`src/rtl/score_keeper.sv`:
```
// score_keeper
// Keeps score for a shooting game. A rising edge on start_new_game begins a
// game with SHOTS shots. Each resolved shot (a rising edge on result_valid)
// uses up one shot and, when it is a hit, raises the score, the streak and a
// short hit_flash pulse. After the last shot the game ends and the best final
// score since reset is updated.
//
// Ports:
//   clk            - clock; all state changes on its rising edge
//   rst_n          - asynchronous active-low reset
//   ena            - design enable; when low every register holds
//   result_valid   - shot resolved (may stay high for several cycles)
//   hit            - shot outcome, sampled with the result_valid rising edge
//   start_new_game - player button (level); its rising edge starts a game
//   shot_enable    - high while a game is in progress
//   shots_left     - shots remaining in the current game
//   score          - hits in the current game (saturates at 15)
//   best           - highest final score since reset
//   streak         - consecutive hits in the current game (saturates at 7)
//   game_over      - high once the last shot of a game has been resolved
//   hit_flash      - high for FLASH cycles after each scored hit
module score_keeper #(
  parameter int SHOTS = 8,
  parameter int FLASH = 4
) (
  input  logic       clk,
  input  logic       rst_n,
  input  logic       ena,
  input  logic       result_valid,
  input  logic       hit,
  input  logic       start_new_game,
  output logic       shot_enable,
  output logic [3:0] shots_left,
  output logic [3:0] score,
  output logic [3:0] best,
  output logic [2:0] streak,
  output logic       game_over,
  output logic       hit_flash
);

  typedef enum logic [1:0] {
    IDLE = 2'd0,
    PLAY = 2'd1,
    OVER = 2'd2
  } state_t;

  state_t     state_q, state_d;
  logic [3:0] shots_left_q, shots_left_d;
  logic [3:0] score_q, score_d;
  logic [3:0] best_q, best_d;
  logic [2:0] streak_q, streak_d;
  logic [3:0] flash_cnt_q, flash_cnt_d;
  logic       rv_prev_q, rv_prev_d;
  logic       start_prev_q, start_prev_d;

  logic       start_evt;
  logic       result_evt;
  logic [3:0] new_score;

  always_ff @(posedge clk or negedge rst_n) begin
    if (!rst_n) begin
      state_q      <= IDLE;
      shots_left_q <= 4'd0;
      score_q      <= 4'd0;
      best_q       <= 4'd0;
      streak_q     <= 3'd0;
      flash_cnt_q  <= 4'd0;
      rv_prev_q    <= 1'b0;
      start_prev_q <= 1'b0;
    end else begin
      state_q      <= state_d;
      shots_left_q <= shots_left_d;
      score_q      <= score_d;
      best_q       <= best_d;
      streak_q     <= streak_d;
      flash_cnt_q  <= flash_cnt_d;
      rv_prev_q    <= rv_prev_d;
      start_prev_q <= start_prev_d;
    end
  end

  always_comb begin
    state_d      = state_q;
    shots_left_d = shots_left_q;
    score_d      = score_q;
    best_d       = best_q;
    streak_d     = streak_q;
    flash_cnt_d  = flash_cnt_q;
    rv_prev_d    = rv_prev_q;
    start_prev_d = start_prev_q;
    new_score    = score_q;
    start_evt    = start_new_game & ~start_prev_q;
    result_evt   = result_valid & ~rv_prev_q;

    // The prev registers only advance while enabled, so an edge that spans
    // a disabled period is still seen on the first enabled cycle.
    if (ena) begin
      rv_prev_d    = result_valid;
      start_prev_d = start_new_game;

      if (flash_cnt_q != 4'd0) begin
        flash_cnt_d = flash_cnt_q - 4'd1;
      end

      // A start edge wins over a coincident result edge, which is dropped.
      if (start_evt) begin
        state_d      = PLAY;
        shots_left_d = 4'(SHOTS);
        score_d      = 4'd0;
        streak_d     = 3'd0;
        flash_cnt_d  = 4'd0;
      end else if (result_evt && (state_q == PLAY)) begin
        shots_left_d = shots_left_q - 4'd1;
        if (hit) begin
          new_score   = (score_q == 4'd15) ? 4'd15 : score_q + 4'd1;
          streak_d    = (streak_q == 3'd7) ? 3'd7 : streak_q + 3'd1;
          flash_cnt_d = 4'(FLASH);
        end else begin
          streak_d = 3'd0;
        end
        score_d = new_score;

        // Last shot: the final score includes this shot's outcome.
        if (shots_left_q == 4'd1) begin
          state_d = OVER;
          if (new_score > best_q) begin
            best_d = new_score;
          end
        end
      end
    end
  end

  assign shot_enable = (state_q == PLAY);
  assign game_over   = (state_q == OVER);
  assign shots_left  = shots_left_q;
  assign score       = score_q;
  assign best        = best_q;
  assign streak      = streak_q;
  assign hit_flash   = (flash_cnt_q != 4'd0);

endmodule

```
`config.mk`:
```
export PLATFORM = ihp-sg13g2
export DESIGN_NAME = score_keeper
export DESIGN_NICKNAME = d
export VERILOG_FILES = /design/src/rtl/score_keeper.sv
export SDC_FILE = /design/constraint.sdc
export NUM_CORES = 1
export LEC_CHECK = 0
export BUFFER_PORTS_ARGS = -buffer_cell sg13g2_buf_2
export CAP_MARGIN = 20
export CORE_UTILIZATION = 30
export DETAILED_ROUTE_END_ITERATION = 10
export GPL_ROUTABILITY_DRIVEN = 0
export PLACE_DENSITY_LB_ADDON = 0.05
export SLEW_MARGIN = 20
export SYNTH_ARGS = -nofsm -noshare
export SYNTH_HDL_FRONTEND = slang
export SYNTH_SLANG_ARGS = --single-unit
export TNS_END_PERCENT = 5
```
`constraint.sdc`:
```
create_clock -name clk -period 3.7 [get_ports clk]
set_input_delay 0.555 -clock clk [delete_from_list [all_inputs] [get_ports clk]]
set_output_delay 0.555 -clock clk [all_outputs]
set_load 0.01 [all_outputs]
```
==> results.sh, run 1 <==
export IMPL_status="finished clean"
export IMPL_end_kind="flop"
export IMPL_drv_cap=0
export IMPL_ctsResizeCount=0
export IMPL_wl_metal2_mm=2.33
export IMPL_critPathLaunchType="primary input"
export IMPL_cts_root_buf="buf_4"
export IMPL_drv_fanout=0
export IMPL_cts_setup_buffers=0
export IMPL_period_minus_slack_ns=1.59
export IMPL_dieHeight_um=122
export IMPL_crit_fanout=7
export IMPL_drc=0
export IMPL_grt_pass1_vias=1088
export IMPL_finalHoldViolCount=0
export IMPL_synth_cell_type_count=25
export IMPL_timing_critical_path_arrival_ns=1.66
export IMPL_finalSetupViolations=0
export IMPL_final_antenna_net_count=0
export IMPL_synth_area_top_cells="dfrbpq_1 50%, mux2_1 5.6%, o21ai_1 5.6%, nand2_1 4.8%, a22oi_1 4.8%"
export IMPL_die_area_um2=14900
export IMPL_dr_pass1_iters=4
export IMPL_initial_core_util=0.315
export IMPL_yosysWarnings=1
export IMPL_drive_above_1_share=0.186
export IMPL_slowest_delay_ns=0.33
export IMPL_clk_latency_ns=0.19
export IMPL_pwr_density_cell_nw_per_um2=278
export IMPL_wl_mm=4.33
export IMPL_fin_crit_sh=0.430
export IMPL_syn_num_nets=147
export IMPL_wl_metal3_mm=1.96
export IMPL_port_buffers=23
export IMPL_max_slew_margin=0.868
export IMPL_n_tap_cell=0
export IMPL_syn_to_final_growth_pct=12.2
export IMPL_cts_max_level=2
export IMPL_fin_util=0.354
export IMPL_clock_sinks=23
export IMPL_wl_metal4_um=39
export IMPL_grt_max_degree=9
export IMPL_power_leakage_nw=296
export IMPL_cts_tree="built"
export IMPL_antenna_found_initial=0
export IMPL_cp_cell_sequence="buf_2, inv_1, nor4_2, nand3_1, a221oi_1, mux2_1"
export IMPL_worst_pin_slew_ns=0.331
export IMPL_layout_nets=179
export IMPL_wl_per_cell_um=25.1
export IMPL_avgViaCountPerCell=6.20
export IMPL_fin_skew_ns=0.00554
export IMPL_drt_iter0_drc=41
export IMPL_coreArea_um2=7190
export IMPL_ios=24
export IMPL_grt_pass1_wl_mm=6.89
export IMPL_ys_seq_elements=23
export IMPL_hold_path_class="flop to flop"
export IMPL_fillers=496
export IMPL_dp_hpwl_mm=3.44
export IMPL_synth_seq_area_share=0.498
export IMPL_postCtsHoldBufs=0
export IMPL_synth_top_cell_area_share=0.498
export IMPL_antenna_cells=0
export IMPL_seq_area_um2=1130
export IMPL_highest_layer="Metal4"
export IMPL_fmax_mhz=629
export IMPL_cp_required_ns=3.77
export IMPL_netlist_instances=141
export IMPL_clk_path_buf_depth=2
export IMPL_route_vias_total=1066
export IMPL_synth_area_leader_cell="dfrbpq_1"
export IMPL_clk_transition_reported_paths_ns=0.04
export IMPL_cts_buffers=5
export IMPL_criticalPathCategory="primary input to flop"
export IMPL_syn_area_um2=2260
export IMPL_tns_ns=0
export IMPL_grt_overflow_total=0
export IMPL_multi_input_area_um2=989
export IMPL_core_rowCount=22
export IMPL_synth_avg_cell_area_um2=16.1
export IMPL_rsz0062_at_grt="false"
export IMPL_die_w_um=122
export IMPL_grt_usage=0.0432
export IMPL_slew_viol_final=0
export IMPL_vdd_drop_max_uv=1350
export IMPL_slowest_stage="nor4_2"
==> critical path: cells and delay by family <==
kind | cells | cell delay (ns)
simple gates | 2 | 0.47
compound gates | 1 | 0.23
mux | 1 | 0.22
buf+inv | 2 | 0.19
==> path summary, 6_finish.rpt <==
check | startpoint | end | slack [ns] | depth (start not counted)
worst max-delay path | ena | best[0] | 2.11 | 6
worst min-delay path | flash_cnt_q[2] | flash_cnt_q[2] | 0.29 | 2
worst max register to register | score[1] | best[0] | 2.32 | 6
worst min register to register | flash_cnt_q[2] | flash_cnt_q[2] | 0.29 | 2
max in group asynchronous | rst_n | score[3] | 2.62 | 3
min in group asynchronous | rst_n | streak[2] | 0.53 | 1
==> flip-flops by register name, indices dropped and copies added (netlist names) <==
register,count
best,4
shots_left,4
state_q,2
rv_prev_q,1
score,4
flash_cnt_q,4
start_prev_q,1
streak,3
==> placed cells by master (no fill, tap or decap), drive strengths merged <==
cell	Yosys	final
and3	1	1
a21o	2	2
a221oi	2	2
nand2	15	15
a21oi	9	9
mux2	7	7
nor3	2	2
or3	1	1
nand3	7	7
nand4	3	3
buf	5	35
nor2b	2	2
dfrbpq	23	23
nor4	3	3
inv	16	17
o21ai	14	14
and2	3	3
nand2b	8	8
nor2	8	8
a22oi	10	10
==> where the power goes <==
group	internal [W]	switching, W
registers	0.000409	0.0000349
logic	0.0000710	0.0000890
clock network	0.0000506	0.0000528
==> metal layers <==
layer,global-route usage,vias up
Metal3,0.0682,11
Metal4,0,0
Metal2,0.109,481
Metal5,0,-
Metal1,-,574
==> final cells by class <==
type | instances | share of cell area
multi-input combinational | 97 | 0.389
clock inverter | 1 | 0.00214
inverter | 16 | 0.0343
timing repair buffer | 30 | 0.102
sequential | 23 | 0.444
clock buffer | 5 | 0.0286
==> cell families after synthesis <==
family	share of synthesized area
and+or+nand+nor	0.216
buffers and inverters	0.0657
muxes	0.0561
DFF	0.498
AOI/OAI and AO/OA	0.164
==> synthesized netlist by cell type <==
library cell	number
or3_1	1
and3_1	1
nor4_2	2
nand2b_2	2
buf_4	1
dfrbpq_1	23
nor3_1	2
and2_1	3
buf_1	2
nand2_1	15
buf_8	1
a21o_1	2
a221oi_1	2
nand2b_1	6
a22oi_1	10
nor2_1	8
nor4_1	1
nand4_1	3
a21oi_1	9
inv_1	16
mux2_1	7
o21ai_1	14
nand3_1	7
buf_2	1
nor2b_1	2
==> metrics by stage <==
step	setup slack, ns	cell area, um^2	instances	power (W)	hold slack (ns)
after global routing	2.00	2540	172	0.000752	0.319
final	2.11	2540	172	0.000707	0.286
after detailed placement	1.91	2460	166	0.000612	0.278
after global placement	1.96	2460	166	0.000611	0.287
after CTS	2.12	2540	172	0.000717	0.291
after floorplan	2.14	2260	141	0.000542	0.259
(Power assumes the default switching activity.)
==> inputs of run 2 (changes only) <==
--- a/config.mk
+++ b/config.mk
@@ -5,6 +5,7 @@
 export SDC_FILE = /design/constraint.sdc
 export NUM_CORES = 1
 export LEC_CHECK = 0
+export ABC_AREA = 1
 export BUFFER_PORTS_ARGS = -buffer_cell sg13g2_buf_2
 export CAP_MARGIN = 20
 export CORE_UTILIZATION = 30
==> constraint.sdc (replaced) <==
create_clock -name clk -period 1.6 [get_ports clk]
set_input_delay 0.24 -clock clk [delete_from_list [all_inputs] [get_ports clk]]
set_output_delay 0.24 -clock clk [all_outputs]
set_load 0.01 [all_outputs]
==> results.sh, run 2 <==
export IMPL_status="finished clean"
export IMPL_fin_crit_sh=0.735
export IMPL_regToRegEndpoint="best[1]"
export IMPL_fin_util=0.350
export IMPL_grt_pass1_vias=1065
export IMPL_vdd_drop_max_uv=3050
export IMPL_synth_area_leader_cell="dfrbpq_1"
export IMPL_crit_end="best[1]"
export IMPL_synth_seq_area_share=0.522
export IMPL_clk_latency_ns=0.19
export IMPL_r2r_slack_ns=0.42
export IMPL_cp_required_ns=1.68
export IMPL_r2r_start="state_q[0]"
export IMPL_synthXorXnorAreaFrac=0.0135
export IMPL_drive_above_1_share=0.208
export IMPL_reg2regPathDepth=9
export IMPL_grt_pass1_wl_mm=6.13
export IMPL_antenna_cells=0
export IMPL_cp_cell_sequence="inv_4, nor2_2, nand3_1, nor2_2, nand3_1, a21oi_2, nand2_2, nand2_1, nand2_1"
export IMPL_clk_path_buf_depth=2
export IMPL_ys_seq_elements=23
export IMPL_rsz0062_at_grt="false"
export IMPL_die_w_um=120
export IMPL_critPathLaunch="state_q[0]"
export IMPL_wl_mm=3.82
export IMPL_slowest_stage="dfrbpq_1"
export IMPL_slew_viol_final=0
export IMPL_drv_cap=0
export IMPL_cts_root_buf="buf_4"
export IMPL_synth_avg_cell_area_um2=14.8
export IMPL_fin_skew_ns=0.00367
export IMPL_worst_pin_slew_ns=0.225
export IMPL_syn_area_um2=2160
export IMPL_synth_top_cell_area_share=0.522
export IMPL_final_antenna_net_count=0
export IMPL_dieHeight_um=120
export IMPL_coreArea_um2=7030
export IMPL_tns_ns=0
export IMPL_ctsResizeCount=0
export IMPL_crit_fanout=6
export IMPL_slowest_delay_ns=0.21
export IMPL_layout_nets=185
export IMPL_finalHoldViolCount=0
export IMPL_finalPower_w=0.00153
export IMPL_power_leakage_nw=294
export IMPL_multi_input_area_um2=905
export IMPL_drt_iter0_drc=35
export IMPL_cts_max_level=2
export IMPL_criticalPathCategory="flop to flop"
export IMPL_pwr_density_cell_nw_per_um2=624
export IMPL_synth_commonest_cells="32 x nand2_1, 23 x dfrbpq_1, 17 x inv_1, 14 x o21ai_1, 11 x nand3_1"
export IMPL_yosysWarnings=1
export IMPL_synth_compound_area_frac=0.117
export IMPL_clock_sinks=23
export IMPL_period_minus_slack_ns=1.18
export IMPL_layout_commonest_cell="nand2_1"
export IMPL_drv_fanout=0
export IMPL_fmax_mhz=851
export IMPL_avgViaCountPerCell=5.69
export IMPL_wl_per_cell_um=21.5
export IMPL_postCtsHoldBufs=0
export IMPL_antenna_found_initial=0
export IMPL_synth_most_common_cell="nand2_1"
export IMPL_port_buffers=23
export IMPL_dr_pass1_iters=4
export IMPL_initial_core_util=0.307
export IMPL_synth_area_top_cells="dfrbpq_1 52%, nand2_1 11%, o21ai_1 5.9%, nand3_1 4.6%, inv_1 4.3%"
export IMPL_seq_area_um2=1130
export IMPL_cts_setup_buffers=0
export IMPL_clk_transition_reported_paths_ns=0.05
export IMPL_layout_common_cells="32 x nand2_1, 23 x dfrbpq_1, 23 x buf_2"
export IMPL_core_rowCount=22
export IMPL_max_slew_margin=0.910
export IMPL_hold_path_class="primary input to flop"
export IMPL_dp_hpwl_mm=3.02
export IMPL_critPathLaunchType="flop"
export IMPL_die_area_um2=14400
export IMPL_netlist_instances=146
export IMPL_finalSetupViolations=0
export IMPL_grt_max_degree=9
export IMPL_syn_num_nets=152
export IMPL_synth_simple_area_share=0.289
export IMPL_muxShareOfSynthArea=0
export IMPL_cts_buffers=5
export IMPL_n_tap_cell=0
export IMPL_grt_overflow_total=0
export IMPL_ios=24
export IMPL_cts_tree="built"
export IMPL_fillers=466
export IMPL_route_vias_total=1012
export IMPL_end_kind="flop"
export IMPL_synth_ff_type="dfrbpq_1"
export IMPL_syn_to_final_growth_pct=14.0
export IMPL_timing_critical_path_arrival_ns=1.26
export IMPL_synth_comb_area_leader="simple AND/OR/NAND/NOR gates"
export IMPL_synth_cell_type_count=21
export IMPL_grt_usage=0.0394
export IMPL_drc=0
export IMPL_hold_slack_ns=0.214
==> run 2: changes by cell type in the layout (fill, tap and decap cells not counted), moves of 3 or more <==
cell	change
nand2_1	+17
mux2_1	-7
nand2_2	+3
a22oi_1	-8
nand3_1	+4
buf_1	-3
nand4_1	-3
nor3_1	+5
nor2_2	+3
==> run 2: layer usage <==
metal / wire (um) / track usage
Metal2: 1880 / 0.0869
Metal4: 57 / 0
Metal3: 1880 / 0.0719
Metal5: 0 / 0
==> run 2: how the worst min path moves through the flow <==
stage / to / from / cells past startpoint
3_5_place_dp: flash_cnt_q[3] / flash_cnt_q[3] / 1
5_1_grt: rv_prev_q / result_valid / 3
2_1_floorplan: flash_cnt_q[3] / flash_cnt_q[3] / 1
6_report: rv_prev_q / result_valid / 3
3_3_place_gp: flash_cnt_q[3] / flash_cnt_q[3] / 1
4_1_cts: rv_prev_q / result_valid / 3
==> run 2: logic make-up after synthesis <==
kind of cell / after synthesis
AOI/OAI and AO/OA: 26
xor gates and xnor gates: 2
buffers and inverters: 20
DFF: 23
and+or+nand+nor: 75
==> run 2: layout make-up <==
class | instances | share of cell area
Sequential cell | 23 | 0.458
Multi-Input combinational cell | 103 | 0.368
Inverter | 19 | 0.0450
Clock buffer | 5 | 0.0295
Timing Repair Buffer | 27 | 0.0967
Clock inverter | 1 | 0.00221
==> run 2: critical path: cells and delay by family (launching register included) <==
family | cells | cell delay, ns
and+or+nand+nor | 7 | 0.68
DFF | 1 | 0.21
AOI/OAI and AO/OA | 1 | 0.14
buffers and inverters | 1 | 0.04
==> run 2: through the flow <==
step | worst slack (ns) | instance area (um^2) | std cells
final | 0.425 | 2460 | 178
after global routing | 0.208 | 2460 | 178
after global placement | 0.324 | 2380 | 172
after detailed placement | 0.336 | 2380 | 172
after CTS | 0.395 | 2460 | 178
after floorplan | 0.555 | 2160 | 146
==> run 2: report_power, final <==
| group | internal [W] | total (W) | switching [W] |
|---|---|---|---|
| Sequential | 0.000923 | 0.000984 | 0.0000609 |
| Combinational | 0.000133 | 0.000309 | 0.000176 |
| Clock | 0.000117 | 0.000240 | 0.000123 |
| Total | 0.00117 | 0.00153 | 0.000360 |
